The PDK used here is ASAP7 with modified .lib files: the timing, capacitance and power values were changed, while the .lef, .gds and wire RC files are unchanged. All results below are for the modified .lib, and differ from what the original PDK gives.

### config.mk
export PLATFORM = asap7
export DESIGN_NAME = data_mem_arbiter
export DESIGN_NICKNAME = d
export VERILOG_FILES = /design/src/rtl/data_mem_arbiter_pkg.sv /design/src/rtl/data_mem_arbiter_lsu_format.sv /design/src/rtl/data_mem_arbiter.sv
export SDC_FILE = /design/constraint.sdc
export NUM_CORES = 1
export LEC_CHECK = 0
export BC_NLDM_LIB_FILES = /design/modified/asap7sc7p5t_AO_RVT_FF_nldm_211120.lib /design/modified/asap7sc7p5t_INVBUF_RVT_FF_nldm_220122.lib /design/modified/asap7sc7p5t_OA_RVT_FF_nldm_211120.lib /design/modified/asap7sc7p5t_SIMPLE_RVT_FF_nldm_211120.lib /design/modified/asap7sc7p5t_SEQ_RVT_FF_nldm_220123.lib
export CAP_MARGIN = 20
export CORE_MARGIN = 2.5
export CORE_UTILIZATION = 65
export CORNER = BC
export DETAILED_ROUTE_END_ITERATION = 7
export DONT_BUFFER_PORTS = 1
export HOLD_SLACK_MARGIN = 3.0
export PLACE_DENSITY = 0.93
export SLEW_MARGIN = 20
export SYNTH_ARGS = -nofsm -noshare
export SYNTH_HDL_FRONTEND = slang
export SYNTH_SLANG_ARGS = --single-unit
### constraint.sdc
# times in ps, capacitances in fF
create_clock -name clk -period 391 [get_ports clk]
set_input_delay 0 -clock clk [delete_from_list [all_inputs] [get_ports clk]]
set_output_delay 0 -clock clk [all_outputs]
set_load 1 [all_outputs]
### src/rtl/data_mem_arbiter_pkg.sv
// Shared definitions for the data-memory arbiter and the LSU formatting logic.
package memCtrlPkg;

  localparam logic [2:0] SIZE_B  = 3'b000;
  localparam logic [2:0] SIZE_H  = 3'b001;
  localparam logic [2:0] SIZE_W  = 3'b010;
  localparam logic [2:0] SIZE_BU = 3'b100;
  localparam logic [2:0] SIZE_HU = 3'b101;

  typedef enum logic [1:0] {
    IDLE,
    ACCESS,
    RESP
  } memStateT;

  localparam logic [31:0] DEFAULT_ADDR_ROM_1 = 32'h0010_0000;
  localparam logic [31:0] DEFAULT_ADDR_ROM_2 = 32'h0010_0004;

  function automatic logic sizeLegal(input logic [2:0] size);
    return size inside {SIZE_B, SIZE_H, SIZE_W, SIZE_BU, SIZE_HU};
  endfunction

endpackage

### src/rtl/data_mem_arbiter_lsu_format.sv
// Combinational RISC-V load/store formatting: store byte lanes and data replication,
// load lane extraction with sign or zero extension.
module lsu_format
  import memCtrlPkg::*;
(
  input  logic [2:0]  size,
  input  logic [1:0]  addrLow,
  input  logic [31:0] storeData,
  input  logic [31:0] loadWord,
  output logic [3:0]  byteSelect,
  output logic [31:0] storeWord,
  output logic [31:0] loadData
);

  logic [31:0] shifted;

  always_comb begin
    shifted = loadWord >> {addrLow, 3'b000};

    // The unsigned variants share the width encoding in the low two bits.
    case (size[1:0])
      2'b00: begin
        byteSelect = 4'b0001 << addrLow;
        storeWord  = {4{storeData[7:0]}};
      end
      2'b01: begin
        byteSelect = 4'b0011 << addrLow;
        storeWord  = {2{storeData[15:0]}};
      end
      default: begin
        byteSelect = 4'hF;
        storeWord  = storeData;
      end
    endcase

    case (size)
      SIZE_B:  loadData = {{24{shifted[7]}}, shifted[7:0]};
      SIZE_H:  loadData = {{16{shifted[15]}}, shifted[15:0]};
      SIZE_BU: loadData = {24'h0, shifted[7:0]};
      SIZE_HU: loadData = {16'h0, shifted[15:0]};
      default: loadData = shifted;
    endcase
  end

endmodule

### src/rtl/data_mem_arbiter.sv
// Two-port round-robin arbiter and load/store sequencer in front of the synchronous
// data memory; one request per IDLE -> ACCESS -> RESP pass.
module data_mem_arbiter
  import memCtrlPkg::*;
#(
  parameter logic [31:0] ADDR_ROM_1 = DEFAULT_ADDR_ROM_1,
  parameter logic [31:0] ADDR_ROM_2 = DEFAULT_ADDR_ROM_2,
  parameter int unsigned MEM_WORDS  = 1024
) (
  input  logic        clk,
  input  logic        resetN,
  input  logic [1:0]  reqValid,
  output logic [1:0]  reqReady,
  input  logic [1:0]  reqWrite,
  input  logic [2:0]  reqSize0,
  input  logic [2:0]  reqSize1,
  input  logic [31:0] reqAddr0,
  input  logic [31:0] reqAddr1,
  input  logic [31:0] reqWdata0,
  input  logic [31:0] reqWdata1,
  output logic [1:0]  rspValid,
  output logic [31:0] rspData,
  output logic        rspError,
  output logic        memReadEnable,
  output logic        memWriteEnable,
  output logic [3:0]  memReadByteSelect,
  output logic [3:0]  memWriteByteSelect,
  output logic [31:0] memAddress,
  output logic [31:0] memDataIn,
  input  logic [31:0] memDataOut,
  input  logic        memInvalidRead
);

  memStateT    state;
  logic        lastGrant;
  logic        grant;
  logic        writeQ;
  logic [2:0]  sizeQ;
  logic [31:0] addrQ;
  logic [31:0] wdataQ;

  logic        sel;
  logic        misaligned;
  logic        decodeErr;
  logic        isRom;
  logic        outOfRange;
  logic        accessErr;
  logic [3:0]  fmtByteSel;
  logic [31:0] fmtStore;
  logic [31:0] fmtLoad;

  lsu_format uFormat (
    .size       (sizeQ),
    .addrLow    (addrQ[1:0]),
    .storeData  (wdataQ),
    .loadWord   (memDataOut),
    .byteSelect (fmtByteSel),
    .storeWord  (fmtStore),
    .loadData   (fmtLoad)
  );

  // On a tie the port that did not win last time is granted.
  always_comb begin
    sel      = (reqValid == 2'b11) ? ~lastGrant : reqValid[1];
    reqReady = 2'b00;
    if (resetN && state == IDLE && reqValid != 2'b00) begin
      reqReady[sel] = 1'b1;
    end
  end

  always_comb begin
    misaligned = ((sizeQ == SIZE_H || sizeQ == SIZE_HU) && addrQ[0]) ||
                 (sizeQ == SIZE_W && addrQ[1:0] != 2'b00);
    decodeErr  = !sizeLegal(sizeQ) || misaligned;
    isRom      = (addrQ == ADDR_ROM_1) || (addrQ == ADDR_ROM_2);
    outOfRange = memInvalidRead || ({2'b00, addrQ[31:2]} >= MEM_WORDS);
    // ROM words sit outside the array but remain readable.
    accessErr  = decodeErr || (writeQ ? outOfRange : (outOfRange && !isRom));
  end

  always_comb begin
    memReadEnable      = 1'b0;
    memWriteEnable     = 1'b0;
    memReadByteSelect  = 4'h0;
    memWriteByteSelect = 4'h0;
    memAddress         = 32'h0;
    memDataIn          = 32'h0;
    if (state == ACCESS) begin
      memAddress = addrQ;
      if (!decodeErr) begin
        if (writeQ) begin
          memWriteEnable     = 1'b1;
          memWriteByteSelect = fmtByteSel;
          memDataIn          = fmtStore;
        end else begin
          memReadEnable     = 1'b1;
          memReadByteSelect = 4'hF;
        end
      end
    end
  end

  always_comb begin
    rspData = 32'h0;
    if (state == RESP && rspValid != 2'b00 && !writeQ && !rspError) begin
      rspData = fmtLoad;
    end
  end

  always_ff @(posedge clk or negedge resetN) begin
    if (!resetN) begin
      state     <= IDLE;
      lastGrant <= 1'b1;
      grant     <= 1'b0;
      writeQ    <= 1'b0;
      sizeQ     <= 3'b000;
      addrQ     <= 32'h0;
      wdataQ    <= 32'h0;
      rspValid  <= 2'b00;
      rspError  <= 1'b0;
    end else begin
      case (state)
        IDLE: begin
          if (reqValid != 2'b00) begin
            grant     <= sel;
            lastGrant <= sel;
            writeQ    <= reqWrite[sel];
            sizeQ     <= sel ? reqSize1 : reqSize0;
            addrQ     <= sel ? reqAddr1 : reqAddr0;
            wdataQ    <= sel ? reqWdata1 : reqWdata0;
            state     <= ACCESS;
          end
        end
        ACCESS: begin
          rspValid <= grant ? 2'b10 : 2'b01;
          rspError <= accessErr;
          state    <= RESP;
        end
        RESP: begin
          rspValid <= 2'b00;
          rspError <= 1'b0;
          state    <= IDLE;
        end
        default: state <= IDLE;
      endcase
    end
  end

endmodule

### asap7_excerpts/config.mk
# Some lines of asap7/config.mk
# A value set with ?= is a default, which the design's own settings replace.
export DONT_USE_CELLS          = *x1p*_ASAP7* *xp*_ASAP7*
export DONT_USE_CELLS          += SDF* ICG*
export IO_PLACER_H             ?= M4
export IO_PLACER_V             ?= M5
export MIN_ROUTING_LAYER       ?= M2
export MIN_CLK_ROUTING_LAYER   ?= M4
export MAX_ROUTING_LAYER       ?= M7
### asap7_excerpts/tech.lef
# Some lines of asap7/lef/asap7_tech_1x_201209.lef
LAYER M2
  TYPE ROUTING ;
  DIRECTION HORIZONTAL ;
  WIDTH 0.018 ;
  PITCH 0.045 0.036 ;
END M2
LAYER M3
  TYPE ROUTING ;
  DIRECTION VERTICAL ;
  PITCH 0.036 ;
  WIDTH 0.018 ;
END M3
LAYER M4
  TYPE ROUTING ;
  DIRECTION HORIZONTAL ;
  PITCH 0.048 ;
  WIDTH 0.024 ;
END M4
LAYER M5
  TYPE ROUTING ;
  DIRECTION VERTICAL ;
  PITCH 0.048 ;
  WIDTH 0.024 ;
END M5
LAYER M6
  TYPE ROUTING ;
  DIRECTION HORIZONTAL ;
  PITCH 0.064 ;
  WIDTH 0.032 ;
END M6
LAYER M7
  TYPE ROUTING ;
  DIRECTION VERTICAL ;
  PITCH 0.064 ;
  WIDTH 0.032 ;
  TYPE ROUTING ;
  DIRECTION VERTICAL ;
END M7
# Some lines of asap7/lef/asap7sc7p5t_28_R_1x_220121a.lef
SITE asap7sc7p5t
  CLASS CORE ;
  SIZE 0.054 BY 0.270 ;
END asap7sc7p5t
### asap7_excerpts/setRC.tcl
# Some lines of asap7/setRC.tcl
# kohm/um and fF/um, for estimates until the routed wires are extracted.
set_layer_rc -layer M2 -resistance 4.62311E-02 -capacitance 1.84542E-01
set_layer_rc -layer M3 -resistance 3.63251E-02 -capacitance 1.53955E-01
set_layer_rc -layer M4 -resistance 2.03083E-02 -capacitance 1.89434E-01
set_layer_rc -layer M5 -resistance 1.93005E-02 -capacitance 1.71593E-01
set_layer_rc -layer M6 -resistance 1.18619E-02 -capacitance 1.76146E-01
set_layer_rc -layer M7 -resistance 1.25311E-02 -capacitance 1.47030E-01
set_wire_rc -signal -resistance 3.23151E-02 -capacitance 1.73323E-01
set_wire_rc -clock -resistance 5.13971E-02 -capacitance 1.44549E-01
### asap7_excerpts/modified/cells.lib
/* modified .lib: these are not the original PDK's values */
/* Excerpt of the modified library that the flow read. It holds, for a selection of cell families,
   the type with the most instances after synthesis of the first run. It also covers part of the
   worst setup path after layout of the first run. Some of that path's arcs have their delay table,
   with only the index points near the path's slews and loads. Where several tables fit an arc's
   edges, the slowest sets its delay; tables that set no delay on this path are left out. Further
   tables are examples, with their first few index points only. All files have the units and
   conditions of the first. Everything else is left out. */
/* /design/modified/asap7sc7p5t_AO_RVT_FF_nldm_211120.lib (modified) */
library (asap7sc7p5t_AO_RVT_FF_nldm_211120) {
  delay_model : table_lookup;
  capacitive_load_unit (1,ff);
  leakage_power_unit : "1pW";
  time_unit : "1ps";
  voltage_unit : "1V";
  input_threshold_pct_fall : 50;
  input_threshold_pct_rise : 50;
  nom_voltage : 0.77;
  output_threshold_pct_fall : 50;
  output_threshold_pct_rise : 50;
  slew_lower_threshold_pct_fall : 10;
  slew_lower_threshold_pct_rise : 10;
  slew_upper_threshold_pct_fall : 90;
  slew_upper_threshold_pct_rise : 90;
  lu_table_template (delay_template_7x7_x1) {
    variable_1 : input_net_transition;
    variable_2 : total_output_net_capacitance;
  }
  cell (AO211x2_ASAP7_75t_R) {
    area : 0.23328;
    pin (Y) {
      direction : output;
      function : "(A1 * A2) + (B) + (C)";
      timing () {
        related_pin : "A1";
        timing_sense : positive_unate;
        timing_type : combinational;
        cell_rise (delay_template_7x7_x1) {
          index_1 ("40, 80, 160");
          index_2 ("1.44, 2.88, 5.76");
          values ( \
            "43.9105, 47.8916, 54.619", \
            "54.8316, 58.8379, 65.5785", \
            "70.1715, 74.5006, 81.3957" \
          );
        }
      }
    }
    pin (A1) {
      direction : input;
      capacitance : 0.949088;
    }
    pin (A2) {
      direction : input;
      capacitance : 0.89935;
    }
    pin (B) {
      direction : input;
      capacitance : 0.858595;
    }
    pin (C) {
      direction : input;
      capacitance : 0.896862;
    }
  }
  cell (AOI21x1_ASAP7_75t_R) {
    area : 0.11664;
    leakage_power () {
      value : 95.3353;
    }
    pin (Y) {
      direction : output;
      function : "(!A1 * !B) + (!A2 * !B)";
    }
    pin (A1) {
      direction : input;
      capacitance : 1.1778;
    }
    pin (A2) {
      direction : input;
      capacitance : 1.03528;
    }
    pin (B) {
      direction : input;
      capacitance : 1.17954;
    }
  }
}
/* /design/modified/asap7sc7p5t_INVBUF_RVT_FF_nldm_220122.lib (modified) */
library (asap7sc7p5t_INVBUF_RVT_FF_nldm_211120) {
  lu_table_template (delay_template_7x7_x1) {
    variable_1 : input_net_transition;
    variable_2 : total_output_net_capacitance;
  }
  cell (BUFx2_ASAP7_75t_R) {
    area : 0.0729;
    leakage_power () {
      value : 82.6297;
    }
    pin (Y) {
      direction : output;
      function : "A";
      timing () {
        related_pin : "A";
        timing_sense : positive_unate;
        timing_type : combinational;
        cell_rise (delay_template_7x7_x1) {
          index_1 ("5, 10, 20");
          index_2 ("1.44, 2.88, 5.76");
          values ( \
            "13.603, 16.0545, 20.4017", \
            "15.2375, 17.6828, 22.0326", \
            "18.1342, 20.5642, 24.903" \
          );
        }
      }
    }
    pin (A) {
      direction : input;
      capacitance : 0.473174;
    }
  }
  cell (INVx1_ASAP7_75t_R) {
    area : 0.04374;
    leakage_power () {
      value : 56.426;
    }
    pin (Y) {
      direction : output;
      function : "!A";
      timing () {
        related_pin : "A";
        timing_sense : negative_unate;
        timing_type : combinational;
        cell_rise (delay_template_7x7_x1) {
          index_1 ("40, 80, 160, 320");
          index_2 ("11.52, 23.04");
          values ( \
            "40.375, 66.9172", \
            "52.5303, 79.1661", \
            "70.9252, 103.502", \
            "96.5281, 139.926" \
          );
        }
      }
    }
    pin (A) {
      direction : input;
      capacitance : 0.581159;
    }
  }
}
/* /design/modified/asap7sc7p5t_OA_RVT_FF_nldm_211120.lib (modified) */
library (asap7sc7p5t_OA_RVT_FF_nldm_211120) {
  lu_table_template (delay_template_7x7_x1) {
    variable_1 : input_net_transition;
    variable_2 : total_output_net_capacitance;
  }
  power_lut_template (power_template_7x7_x1) {
    variable_1 : input_transition_time;
    variable_2 : total_output_net_capacitance;
  }
  cell (OA211x2_ASAP7_75t_R) {
    area : 0.11664;
    leakage_power () {
      value : 118.66;
    }
    pin (Y) {
      direction : output;
      function : "(A1 * B * C) + (A2 * B * C)";
      timing () {
        related_pin : "B";
        timing_sense : positive_unate;
        timing_type : combinational;
        when : "(A1 * !A2 * C)";
        cell_rise (delay_template_7x7_x1) {
          index_1 ("10, 20");
          index_2 ("5.76, 11.52, 23.04");
          values ( \
            "26.3638, 34.0277, 48.318", \
            "28.3249, 35.9736, 50.2628" \
          );
        }
      }
      internal_power () {
        related_pin : "C";
        when : "(!A1 * A2 * B)";
        rise_power (power_template_7x7_x1) {
          index_1 ("5, 10, 20");
          index_2 ("1.44, 2.88");
          values ( \
            "0.292664, 0.300315", \
            "0.28995, 0.297342", \
            "0.286581, 0.292826" \
          );
        }
      }
    }
    pin (A1) {
      direction : input;
      capacitance : 0.443756;
    }
    pin (A2) {
      direction : input;
      capacitance : 0.467744;
    }
    pin (B) {
      direction : input;
      capacitance : 0.358354;
    }
    pin (C) {
      direction : input;
      capacitance : 0.366754;
    }
  }
  cell (OA21x2_ASAP7_75t_R) {
    area : 0.10206;
    pin (Y) {
      direction : output;
      function : "(A1 * B) + (A2 * B)";
      timing () {
        related_pin : "A1";
        timing_sense : positive_unate;
        timing_type : combinational;
        cell_rise (delay_template_7x7_x1) {
          index_1 ("40, 80");
          index_2 ("1.44, 2.88");
          values ( \
            "22.287, 24.6705", \
            "27.3465, 29.7624" \
          );
        }
      }
    }
    pin (A1) {
      direction : input;
      capacitance : 0.507053;
    }
    pin (A2) {
      direction : input;
      capacitance : 0.531762;
    }
    pin (B) {
      direction : input;
      capacitance : 0.521783;
    }
  }
}
/* /design/modified/asap7sc7p5t_SIMPLE_RVT_FF_nldm_211120.lib (modified) */
library (asap7sc7p5t_SIMPLE_RVT_FF_nldm_250407) {
  lu_table_template (delay_template_7x7) {
    variable_1 : input_net_transition;
    variable_2 : total_output_net_capacitance;
  }
  power_lut_template (power_template_7x7) {
    variable_1 : input_transition_time;
    variable_2 : total_output_net_capacitance;
  }
  cell (AND2x2_ASAP7_75t_R) {
    area : 0.08748;
    cell_leakage_power : 74.0255;
    leakage_power () {
      value : 74.0255;
    }
    pin (Y) {
      direction : output;
      function : "(A * B)";
      timing () {
        related_pin : "A";
        timing_sense : positive_unate;
        timing_type : combinational;
        cell_rise (delay_template_7x7) {
          index_1 ("5, 10, 20");
          index_2 ("1.44, 2.88");
          values ( \
            "15.3928, 18.0285", \
            "16.4202, 19.0534", \
            "18.2538, 20.901" \
          );
        }
      }
      internal_power () {
        related_pin : "B";
        rise_power (power_template_7x7) {
          index_1 ("5, 10");
          index_2 ("1.44, 2.88, 5.76");
          values ( \
            "0.45043, 0.465471, 0.479949", \
            "0.443619, 0.456766, 0.472709" \
          );
        }
      }
    }
    pin (A) {
      direction : input;
      capacitance : 0.554216;
    }
    pin (B) {
      direction : input;
      capacitance : 0.565471;
    }
  }
  cell (NAND2x1_ASAP7_75t_R) {
    area : 0.08748;
    cell_leakage_power : 59.1485;
    leakage_power () {
      value : 59.1485;
    }
    pin (Y) {
      direction : output;
      function : "(!A) + (!B)";
      timing () {
        related_pin : "A";
        timing_sense : negative_unate;
        timing_type : combinational;
        cell_rise (delay_template_7x7) {
          index_1 ("5, 10, 20");
          index_2 ("0.72, 1.44, 2.88");
          values ( \
            "7.057, 8.87905, 12.4209", \
            "8.54852, 10.3815, 13.9474", \
            "11.1878, 13.3687, 17.0752" \
          );
        }
      }
    }
    pin (A) {
      direction : input;
      capacitance : 1.0574;
    }
    pin (B) {
      direction : input;
      capacitance : 1.05894;
    }
  }
  cell (NOR2x1_ASAP7_75t_R) {
    area : 0.08748;
    cell_leakage_power : 49.084;
    leakage_power () {
      value : 49.084;
    }
    pin (Y) {
      direction : output;
      function : "(!A * !B)";
      timing () {
        related_pin : "A";
        timing_sense : negative_unate;
        timing_type : combinational;
        cell_rise (delay_template_7x7) {
          index_1 ("5, 10");
          index_2 ("0.72, 1.44");
          values ( \
            "8.71783, 11.145", \
            "10.2837, 12.7884" \
          );
        }
      }
    }
    pin (A) {
      direction : input;
      capacitance : 0.871552;
    }
    pin (B) {
      direction : input;
      capacitance : 0.883352;
    }
  }
  cell (OR2x2_ASAP7_75t_R) {
    area : 0.08748;
    cell_leakage_power : 144.179;
    leakage_power () {
      value : 144.179;
    }
    pin (Y) {
      direction : output;
      function : "(A) + (B)";
      timing () {
        related_pin : "A";
        timing_sense : positive_unate;
        timing_type : combinational;
        cell_rise (delay_template_7x7) {
          index_1 ("5, 10");
          index_2 ("1.44, 2.88, 5.76");
          values ( \
            "14.1409, 16.4726, 20.5832", \
            "15.686, 18.0117, 22.1299" \
          );
        }
      }
    }
    pin (A) {
      direction : input;
      capacitance : 0.545413;
    }
    pin (B) {
      direction : input;
      capacitance : 0.54344;
    }
  }
  cell (TIEHIx1_ASAP7_75t_R) {
    area : 0.04374;
    cell_leakage_power : 1.30592;
    leakage_power () {
      value : 1.30592;
    }
    pin (H) {
      direction : output;
      function : "1";
    }
  }
}
/* /design/modified/asap7sc7p5t_SEQ_RVT_FF_nldm_220123.lib (modified) */
library (asap7sc7p5t_SEQ_RVT_FF_nldm_220123) {
  lu_table_template (delay_template_7x7) {
    variable_1 : input_net_transition;
    variable_2 : total_output_net_capacitance;
  }
  power_lut_template (passive_power_template_7x1) {
    variable_1 : input_transition_time;
  }
  cell (DFFASRHQNx1_ASAP7_75t_R) {
    area : 0.37908;
    leakage_power () {
      value : 232.619;
    }
    pin (QN) {
      direction : output;
      function : "IQN";
      timing () {
        related_pin : "CLK";
        timing_sense : non_unate;
        timing_type : rising_edge;
        cell_fall (delay_template_7x7) {
          index_1 ("5, 10, 20, 40");
          index_2 ("5.76, 11.52, 23.04");
          values ( \
            "66.5401, 84.8723, 117.597", \
            "68.3514, 86.6829, 119.379", \
            "71.6614, 89.9898, 122.68", \
            "76.553, 94.8925, 127.623" \
          );
        }
      }
    }
    pin (CLK) {
      direction : input;
      capacitance : 0.457868;
      internal_power () {
        when : "(!D * !RESETN * !SETN * !QN)";
        rise_power (passive_power_template_7x1) {
          index_1 ("5, 10, 20");
          values ( \
            "0.30105, 0.296694, 0.292475" \
          );
        }
      }
    }
    pin (D) {
      direction : input;
      capacitance : 0.56732;
    }
    pin (RESETN) {
      direction : input;
      capacitance : 0.730647;
    }
    pin (SETN) {
      direction : input;
      capacitance : 1.05966;
    }
    ff (IQN,IQNN) {
      clear : "!SETN";
      clocked_on : "CLK";
      next_state : "!D";
      preset : "!RESETN";
    }
  }
}
Results with the modified .lib:
# Cells and area after synthesis of the first run, for the excerpt's cell types
[synth_cell_usage]
columns = ["cell", "n", "total_area_um2"]
rows = [
  ["OA211x2", 88, 10.264],
  ["BUFx2", 84, 6.124],
  ["AND2x2", 81, 7.086],
  ["INVx1", 80, 3.499],
  ["DFFASRHQNx1", 75, 28.431],
  ["NAND2x1", 75, 6.561],
  ["AOI21x1", 56, 6.532],
  ["OA21x2", 34, 3.470],
  ["NOR2x1", 30, 2.624],
  ["OR2x2", 17, 1.487],
  ["AO211x2", 1, 0.233],
  ["TIEHIx1", 1, 0.044],
  ["types not in the excerpt (15)", 113, 11.635],
  ["all cells", 735, 87.990],
]

# Slew, load and delay along the final worst setup path of the first run
# Loads are pin plus wire capacitance. Wire resistance can move a delay away from a plain table lookup.
[layout_launch]
path_kind = "reg2out"
launch_clk_at_ps = 48.9
[layout_arcs]
columns = ["cell", "pins", "edges", "input_wire_delay_ps", "in_slew_ps", "fanout", "load_cap_fF", "cell_delay_ps", "out_arrival_ps"]
rows = [
  ["DFFASRHQNx1", "CLK to QN", "rise to fall", 0.0, 17.2, 21, 13.94, 95.4, 144.3],
  ["INVx1", "A to Y", "fall to rise", 0.8, 96.8, 20, 13.86, 61.2, 206.4],
  ["AO211x2", "A1 to Y", "rise to rise", 1.1, 89.4, 2, 0.89, 55.1, 262.5],
  ["OA211x2", "B to Y", "rise to rise", 0.0, 13.7, 9, 6.66, 28.1, 290.7],
  ["AO21x2", "B to Y", "rise to rise", 0.3, 24.5, 16, 9.36, 40.1, 331.1],
  ["OA21x2", "A1 to Y", "rise to rise", 1.8, 48.6, 1, 1.57, 23.5, 356.4],
]
[layout_path_end]
arrival_time_ps = 356.6
required_time_ps = 391.0
path_slack_ps = 34.4

Results with the modified .lib:
==> impl_metrics.ini, run 1 <==
[run_status]
outcome = finished with violations
violations = hold timing

[placement]
io_buffers = 0
place_area_um2 = 87.79
gp_congestion = 0.5754
dpl.hpwl_um = 2033

[clock_tree]
cts_tree = built
clk_latency_ps = 52
postCtsSetupBuffers = 0
cts.repair.resized = 0
clockRootBuffer = BUFx4
cts.clk_slew.worst_paths_ps = 18
cts_made_buffers = 9
h-tree-depth = 3
clockBufferDepth = 2
cts_sinks = 75
ctsHoldBuffers = 166

[sta]
maxSlewViolCount = 0
final_hold_viol_count = 14
period_minus_slack_ps = 356.6
hold-worst-slack_ps = -12.58
relSlewSlack = 0.4001
skew_ps = 4.200
rsz0062_at_grt = no
worstMarginPinSlew_ps = 192.0
clock.fmax_ghz = 2.804
setup_violations = 0
setup_tns_ps = 0
finalCritPeriodShare = 0.9121

[finish]
fin_area_um2 = 116.7
nets = 1279
areaGrowthSynthToFinish_pct = 32.63
drive_above_1_share = 0.5545
n_antenna_cell = 0
post-route-util = 0.8905

[yosys]
netlist_area_um2 = 87.99
synth_ff_type = DFFASRHQNx1
synth_seq_cells = 75
yosysUniqueCellTypes = 27
ys_warn_count = 1
netlist_instances = 735
postSynthAreaPerCell_um2 = 0.1197
async_flop_share = 1.000
ys_seq_area_frac = 0.3231

[global_route]
grt_pass1_vias = 7085
grt_max_degree = 76
grt_pass1_wl_um = 4227
track_usage = 0.1221
overflow = 0

[die]
initial_core_util = 0.6714
core_area_um2 = 131.0
fp.dieH_um = 16.63
die_w_um = 16.63
dieArea_um2 = 276.7
ios = 284
num_rows = 42

[detailed_routing]
wl_per_cell_um = 3.041
drc = 0
vias = 9427
firstDrtPassIters = 4
drt_iter0_drc = 461
ant_nets = 0
wl_um = 3634
viasPerCell = 7.889

[power]
intPower_w = 0.001474
p_sw_w = 0.0009899
clkPwrFrac = 0.084
vdd_ir_drop_max_uv = 7159
seq_power_share = 0.274
p_comb_frac = 0.642
swShare = 0.4017
powerDensity_nw_per_um2 = 21120
finalPower_w = 0.002464
p_leak_nw = 68.01

[setup_path]
worst_setup_path_start_kind = register
arrival_ps = 357
critical_path_class = reg2out
crit_path_end_kind = primary output
cp.required_ps = 391
cp_max_fo = 21

[flow_run]
max_cap_violations = 0

[worst_hold_path]
min_path_type = in2reg
[through the flow]
| stage | std cells | hold slack [ps] | setup WS, ps |
|---|---|---|---|
| after floorplan | 809 | -30.43 | 174.1 |
| after global routing | 1195 | -13.44 | 20.65 |
| after global placement | 811 | -12.94 | 102.0 |
| after detailed placement | 811 | -15.16 | 91.59 |
| after CTS | 993 | -38.00 | 35.92 |
| final | 1195 | -12.58 | 34.36 |
[sequential cells by signal (all words and copies together), names as in the netlist]
| name | flops |
|---|---|
| grant | 1 |
| addrQ | 32 |
| state | 2 |
| wdataQ | 32 |
| sizeQ | 3 |
| rspValid | 2 |
| writeQ | 1 |
| lastGrant | 1 |
| rspError | 1 |
[per-layer routing]
metal	wire length, um	global-route usage	vias to the layer above	share of wire
M1	-	-	3116	-
M2	836	0.2157	4602	0.23
M3	1625	0.2251	1417	0.45
M4	803	0.09769	288	0.22
M5	369	0.06785	4	0.10
M6	0	0	0	0
M7	0	0	-	0
[worst max-delay path, cell delays in order (launching register included)]
cell         delay (ps)
DFFASRHQNx1          95
INVx1                61
AO211x2              55
OA211x2              28
AO21x2               40
OA21x2               24
[kinds of logic after synthesis]
logic type	share of synthesized area
DFF	0.3231
and+or+nand+nor	0.2477
other	0.0004971
buffers and inverters	0.1180
AOI/OAI and AO/OA	0.3107
[final cells by class]
type,instances,area (um2)
Tie cell,75,3.281
Multi-Input combinational cell,488,49.13
Clock inverter,3,0.2479
Sequential cell,75,28.43
Fill cell,388,14.35
Clock buffer,13,1.341
Timing Repair Buffer,376,28.26
Tap cell,84,2.449
Inverter,81,3.558
[worst paths after layout]
kind | start | endpoint | slack, ps | cells past startpoint
max in group asynchronous | resetN | lastGrant$_DFFE_PN1P_ | 277 | 9
min | reqWdata0[15] | wdataQ[15]$_DFFE_PN0P_ | -13 | 5
max reg2reg | state[1]$_DFFE_PN0P_ | wdataQ[11]$_DFFE_PN0P_ | 58 | 9
min reg2reg | wdataQ[21]$_DFFE_PN0P_ | wdataQ[21]$_DFFE_PN0P_ | 64 | 2
max | addrQ[1]$_DFFE_PN0P_ | rspData[21] | 34 | 5
min in group asynchronous | resetN | wdataQ[21]$_DFFE_PN0P_ | 14 | 7
[cell usage after synthesis, types with 4 or more instances]
cell / instances / area [um2]
AND5x1: 5 / 0.5832
NOR2x1: 30 / 2.624
AOI21x1: 56 / 6.532
BUFx2: 84 / 6.124
AO22x1: 8 / 1.050
AO21x1: 38 / 3.324
OR3x1: 14 / 1.225
DFFASRHQNx1: 75 / 28.43
NAND2x1: 75 / 6.561
AND3x1: 18 / 1.575
AND2x2: 81 / 7.086
OA21x2: 34 / 3.470
INVx1: 80 / 3.499
AND4x1: 5 / 0.5103
OR2x2: 17 / 1.487
AOI211x1: 8 / 1.400
OA211x2: 88 / 10.26
AO32x1: 4 / 0.4666
[layout by cell type (no fill, tap or decap), drive strengths merged, types with 5 or more instances in the layout]
cell / n
OA21: 34
NAND2: 75
OA211: 88
AND2: 82
BUF: 389
DFFASRHQN: 75
OR3: 14
AND3: 18
AND4: 5
TIEHI: 75
OR2: 17
AOI211: 8
AND5: 5
AO22: 8
AO21: 39
INV: 84
AOI21: 56
NOR2: 30
[power groups by stage]
stage | registers (W) | logic (W) | clock network (W)
floorplan | 0.000610 | 0.00106 | 0
global placement | 0.000658 | 0.00103 | 0
detailed placement | 0.000663 | 0.00105 | 0
CTS | 0.000657 | 0.00129 | 0.000198
global route | 0.000679 | 0.00162 | 0.000212
finish | 0.000674 | 0.00158 | 0.000207
(Power assumes the default switching activity.)
==> inputs of run 2 (changes only) <==
Settings changed: CELL_PAD_IN_SITES_DETAIL_PLACEMENT set to 2, CELL_PAD_IN_SITES_GLOBAL_PLACEMENT set to 2, CORE_UTILIZATION 65 to 41, PLACE_DENSITY 0.93 to 0.95.
Results with the modified .lib:
==> run 2 against run 1 <==
  * The flow now finishes without violations
  * Power grew 8.2%
  * Maximum frequency grew 2.0%
  * Sequential share of layout area shrank 0.45 points
  * Critical path type unchanged
  * Largest cell class unchanged
==> impl_metrics.ini, run 2 (synthesis results as in run 1) <==
[run_status]
outcome = finished, final reports clean

[power]
clkPwrFrac = 0.079
seq_power_share = 0.261
vdd_ir_drop_max_uv = 5449
intPower_w = 0.001466
p_sw_w = 0.001200
swShare = 0.4501
powerDensity_nw_per_um2 = 22430
p_comb_frac = 0.660
p_leak_nw = 68.74

[setup_path]
slowest_delay_ps = 53
arrival_ps = 350
crit_chain = BUFx3 -> INVx1 -> AO21x1 -> AO22x1 -> AO21x2 -> OA21x2
reg2reg_depth = 10
cp_max_fo = 21
crit_end = rspData[31]
r2r_start = state[1]$_DFFE_PN0P_
cp-startpoint = addrQ[1]$_DFFE_PN0P_
cp.required_ps = 391
reg2reg_to = addrQ[13]$_DFFE_PN0P_
crit_path_end_kind = primary output
worst_setup_path_start_kind = register
slowest_stage = DFFASRHQNx1
critical_path_class = reg2out
reg2reg_setup_slack_ps = 66

[placement]
gp_congestion = 0.5572
dp_cells = 838
io_buffers = 0
dpl.hpwl_um = 2423

[sta]
relSlewSlack = 0.5118
setup_tns_ps = 0
skew_ps = 4.228
clock.fmax_ghz = 2.861
rsz0062_at_grt = no
final_hold_viol_count = 0
period_minus_slack_ps = 349.5
maxSlewViolCount = 0
setup_violations = 0
worstMarginPinSlew_ps = 156.2
finalCritPeriodShare = 0.8939
hold-worst-slack_ps = 1.722

[global_route]
track_usage = 0.1158
grt_pass1_vias = 7830
overflow = 0
grt_pass1_wl_um = 5399
grt_max_degree = 76

[finish]
stdcell_count = 1237
areaGrowthSynthToFinish_pct = 35.10
most-common-layout-cells = BUFx2 (381), OA211x2 (88), AND2x2 (81)
n_antenna_cell = 0
post-route-util = 0.5697
drive_above_1_share = 0.5623
largestRegisters = addrQ (32), wdataQ (32), sizeQ (3)
layout_commonest_cell = BUFx2
nets = 1299
fillCellCount = 1617

[die]
num_rows = 53
initial_core_util = 0.4217
die_w_um = 19.65
fp.dieH_um = 19.65
core_area_um2 = 208.6
dieArea_um2 = 386.1
ios = 284

[worst_hold_path]
min_path_type = in2reg

[detailed_routing]
wl_um = 5603
viasPerCell = 8.388
drc = 0
drt_iter0_drc = 344
ant_nets = 0
wl_per_cell_um = 4.530
firstDrtPassIters = 4
vias = 10380

[flow_run]
max_cap_violations = 0

[clock_tree]
cts_made_buffers = 9
clk_latency_ps = 53
clockRootBuffer = BUFx4
h-tree-depth = 3
cts.clk_slew.worst_paths_ps = 23
cts_tree = built
clockBufferDepth = 2
cts_sinks = 75
[run 2: cell count changes in the layout (fill, tap and decap cells not counted)]
cell and delta:
INVx3 -1, BUFx2 +14, INVx6 -1, BUFx4f -2, BUFx6f -2, INVx4 +2, BUFx3 +7, INVx2 +2
CKINVDCx5p33 +1
[run 2: final cells by class]
| cell class | count | area (um2) | area share |
|---|---|---|---|
| tap | 106 | 3.091 | 0.02600 |
| clock inverter | 6 | 0.6707 | 0.005642 |
| tie | 75 | 3.281 | 0.02760 |
| clock buffer | 10 | 1.035 | 0.008708 |
| timing repair buffer | 396 | 29.67 | 0.2496 |
| sequential | 75 | 28.43 | 0.2392 |
| multi-input combinational | 488 | 49.13 | 0.4133 |
| inverter | 81 | 3.558 | 0.02993 |
[run 2: power groups by stage]
stage | logic (W) | clock network, W | registers [W]
3_3_place_gp | 0.00109 | 0 | 0.000636
5_1_grt | 0.00178 | 0.000213 | 0.000690
4_1_cts | 0.00136 | 0.000190 | 0.000637
2_1_floorplan | 0.00106 | 0 | 0.000610
6_report | 0.00176 | 0.000212 | 0.000695
3_5_place_dp | 0.00111 | 0 | 0.000643
[run 2: routing by layer]
metal  vias to the layer above  wire length [um]  GRT usage
M1                        3156                 -          -
M7                           -                 0          0
M5                          16               567    0.06694
M2                        5466              1515     0.1962
M3                        1423              2298     0.2326
M4                         311              1205    0.07421
M6                           4                16          0
[run 2: per-stage QoR]
stage	setup WS (ps)	cell area [um2]	power [W]
final	41.47	118.9	0.002667
after global routing	38.98	118.9	0.002683
after CTS	71.46	103.1	0.002190
after detailed placement	128.1	88.75	0.001757
after global placement	136.0	88.75	0.001725
after floorplan	174.1	91.23	0.001674
[run 2: how the worst min path moves through the flow]
| stage | from | endpoint | slack [ps] | depth (start not counted) |
|---|---|---|---|---|
| 2_1_floorplan | resetN | lastGrant$_DFFE_PN1P_ | -30 | 0 |
| 3_3_place_gp | resetN | addrQ[24]$_DFFE_PN0P_ | -13 | 0 |
| 3_5_place_dp | resetN | wdataQ[27]$_DFFE_PN0P_ | -13 | 0 |
| 4_1_cts | reqWdata1[11] | wdataQ[11]$_DFFE_PN0P_ | -38 | 3 |
| 5_1_grt | reqAddr0[29] | addrQ[29]$_DFFE_PN0P_ | 1 | 6 |
| 6_report | reqAddr0[29] | addrQ[29]$_DFFE_PN0P_ | 2 | 6 |
[run 2: critical path, delay by kind of cell (launching register included)]
family | cells | cell delay [ps]
buffers and inverters | 2 | 73
flip-flops | 1 | 53
AO/OA/AOI/OAI | 4 | 167
[run 2: timing repair]
action | 4_1_cts | 5_1_grt
endpoints found under the hold margin | 147 | 101
hold buffers | 174 | 207
gates resized for setup | 0 | 0
setup buffers | 0 | 0
setup endpoints to repair | 0 | 0
==> inputs of run 3 (changes only) <==
Settings changed: PLACE_DENSITY 0.95 to unset, PLACE_DENSITY_LB_ADDON set to 0.08.
Results with the modified .lib:
==> run 3 against run 2 <==
  * The flow now finishes with violations (hold timing)
  * Power is 4.5% lower
  * Routed wire length shrank 15%
  * Sequential share of layout area rose by 0.11 points
  * Sequential power is 0.7% lower
  * Maximum frequency decreased by 5.7%
  * Combinational power is 6% lower
  * First-iteration DRC count down 2.0%
  * Via count down 7.9%
  * Final area fell by 0.45%
  * Final cell count shrank 0.24%
  * Setup slack worse by 21 ps
  * Clock skew decreased by 0.99 ps
  * Critical path type unchanged
  * Critical endpoint is now rspData[23]
==> impl_metrics.ini, run 3 (synthesis results as in run 1) <==
[run_status]
outcome = finished with violations
violations = hold timing

[power]
p_leak_nw = 68.67
powerDensity_nw_per_um2 = 21530
vdd_ir_drop_max_uv = 5780

[placement]
gp_congestion = 0.5384
dp_slack_ps = 96.13
dpl.hpwl_um = 2355
io_buffers = 0

[detailed_routing]
m2_length_um = 1349
wl_um = 4768
ant_nets = 0
viasPerCell = 7.742
wl_per_cell_um = 3.864
vias = 9554
wl_m4_um = 763
top_layer_used = M5
drt_iter0_drc = 337
firstDrtPassIters = 4
routed-wl-m3_um = 2212
drc = 0

[setup_path]
crit_chain = INVx1 -> AND2x2 -> AO22x1 -> AO21x2 -> OA21x2
reg2reg_setup_slack_ps = 83
worst_setup_path_start_kind = register
slowest_stage = DFFASRHQNx1
arrival_ps = 371
slowest_delay_ps = 99
crit_path_end_kind = primary output
critical_path_class = reg2out
reg2reg_to = addrQ[7]$_DFFE_PN0P_
cp_max_fo = 20
cp.required_ps = 391
r2r_start = state[1]$_DFFE_PN0P_
reg2reg_depth = 9

[sta]
worst_slack_ps = 20.18
rsz0062_at_grt = no
skew_ps = 3.239
worstMarginPinSlew_ps = 206.5
clock.fmax_ghz = 2.697
final_hold_viol_count = 5
hold-worst-slack_ps = -9.194
relSlewSlack = 0.3548
setup_tns_ps = 0
period_minus_slack_ps = 370.8
finalCritPeriodShare = 0.9484
maxSlewViolCount = 0
setup_violations = 0

[die]
core_area_um2 = 208.6
ios = 284
initial_core_util = 0.4217
fp.dieH_um = 19.65
num_rows = 53
die_w_um = 19.65
dieArea_um2 = 386.1

[global_route]
grt_pass1_wl_um = 4765
grt_max_degree = 76
grt_pass1_vias = 7615
track_usage = 0.1010
overflow = 0

[clock_tree]
cts_tree = built
cts.clk_slew.worst_paths_ps = 20
clockRootBuffer = BUFx4
h-tree-depth = 3
cts_made_buffers = 9
cts_sinks = 75
postCtsSetupBuffers = 0
clockBufferDepth = 2
clk_latency_ps = 51

[worst_hold_path]
hold_path_end = addrQ[2]$_DFFE_PN0P_
min_path_type = in2reg
hold_path_startpoint = reqAddr0[2]
hold_depth = 5

[finish]
nets = 1296
n_antenna_cell = 0
regArea_um2 = 28.43
drive_above_1_share = 0.5612
most-common-layout-cells = BUFx2 (382), OA211x2 (88), AND2x2 (81)
fillCellCount = 1613
largestRegisters = addrQ (32), wdataQ (32), sizeQ (3)
multi_input_area_um2 = 49.13
areaGrowthSynthToFinish_pct = 34.48
layout_commonest_cell = BUFx2

[flow_run]
max_cap_violations = 0
-- run 3: layout make-up --
class                      count  area share
sequential                    75      0.2403
inverter                      81     0.03006
tap                          106     0.02612
clock inverter                 6    0.004189
clock buffer                  10    0.008379
timing repair buffer         393      0.2480
tie                           75     0.02772
multi-input combinational    488      0.4152
-- run 3: what timing repair did --
item                                    4_1_cts  5_1_grt
endpoints found under the setup margin        0        0
endpoints found under the hold margin       147       95
gates resized for setup                       0        0
hold buffers                                174      207
-- run 3: stage by stage --
step	instance area [um2]	hold slack (ps)	total power [W]	instances	utilization
5_1_grt	118.3	-11.67	0.002601	1234	0.5672
2_1_floorplan	91.23	-30.43	0.001674	809	-
3_3_place_gp	88.43	-12.85	0.001725	835	0.4238
6_report	118.3	-9.194	0.002548	1234	0.5672
3_5_place_dp	88.43	-12.85	0.001745	835	0.4238
4_1_cts	102.6	-39.55	0.002175	1025	0.4918
-- run 3: report_power, final --
group          total [W]  internal, W  switching (W)
clock network   0.000198    0.0000855       0.000113
registers       0.000690     0.000475       0.000215
logic            0.00166     0.000903       0.000757
-- run 3: how the worst max path moves through the flow --
stage                                     from  cells past startpoint          end  slack (ps)
after global routing      addrQ[0]$_DFFE_PN0P_                      5  rspData[23]          17
after CTS                 addrQ[0]$_DFFE_PN0P_                      5  rspData[23]          39
after global placement    addrQ[0]$_DFFE_PN0P_                      5  rspData[23]         104
after detailed placement  addrQ[0]$_DFFE_PN0P_                      5  rspData[23]          96
after floorplan           addrQ[1]$_DFFE_PN0P_                      8  rspData[21]         174
final                     addrQ[0]$_DFFE_PN0P_                      5  rspData[23]          20
-- run 3: worst max-delay path, delay by kind of cell (launching register included) --
| kind | cells | cell delay [ps] |
|---|---|---|
| AO/OA/AOI/OAI | 3 | 110 |
| flip-flops | 1 | 99 |
| buffers and inverters | 1 | 60 |
| AND/OR/NAND/NOR | 1 | 43 |
-- run 3: metal layers --
| layer | up-vias | global-route usage |
|---|---|---|
| M1 | 3150 | - |
| M2 | 5184 | 0.1778 |
| M3 | 1019 | 0.1885 |
| M4 | 201 | 0.07180 |
| M5 | 0 | 0.06271 |
| M6 | 0 | 0 |
| M7 | - | 0 |
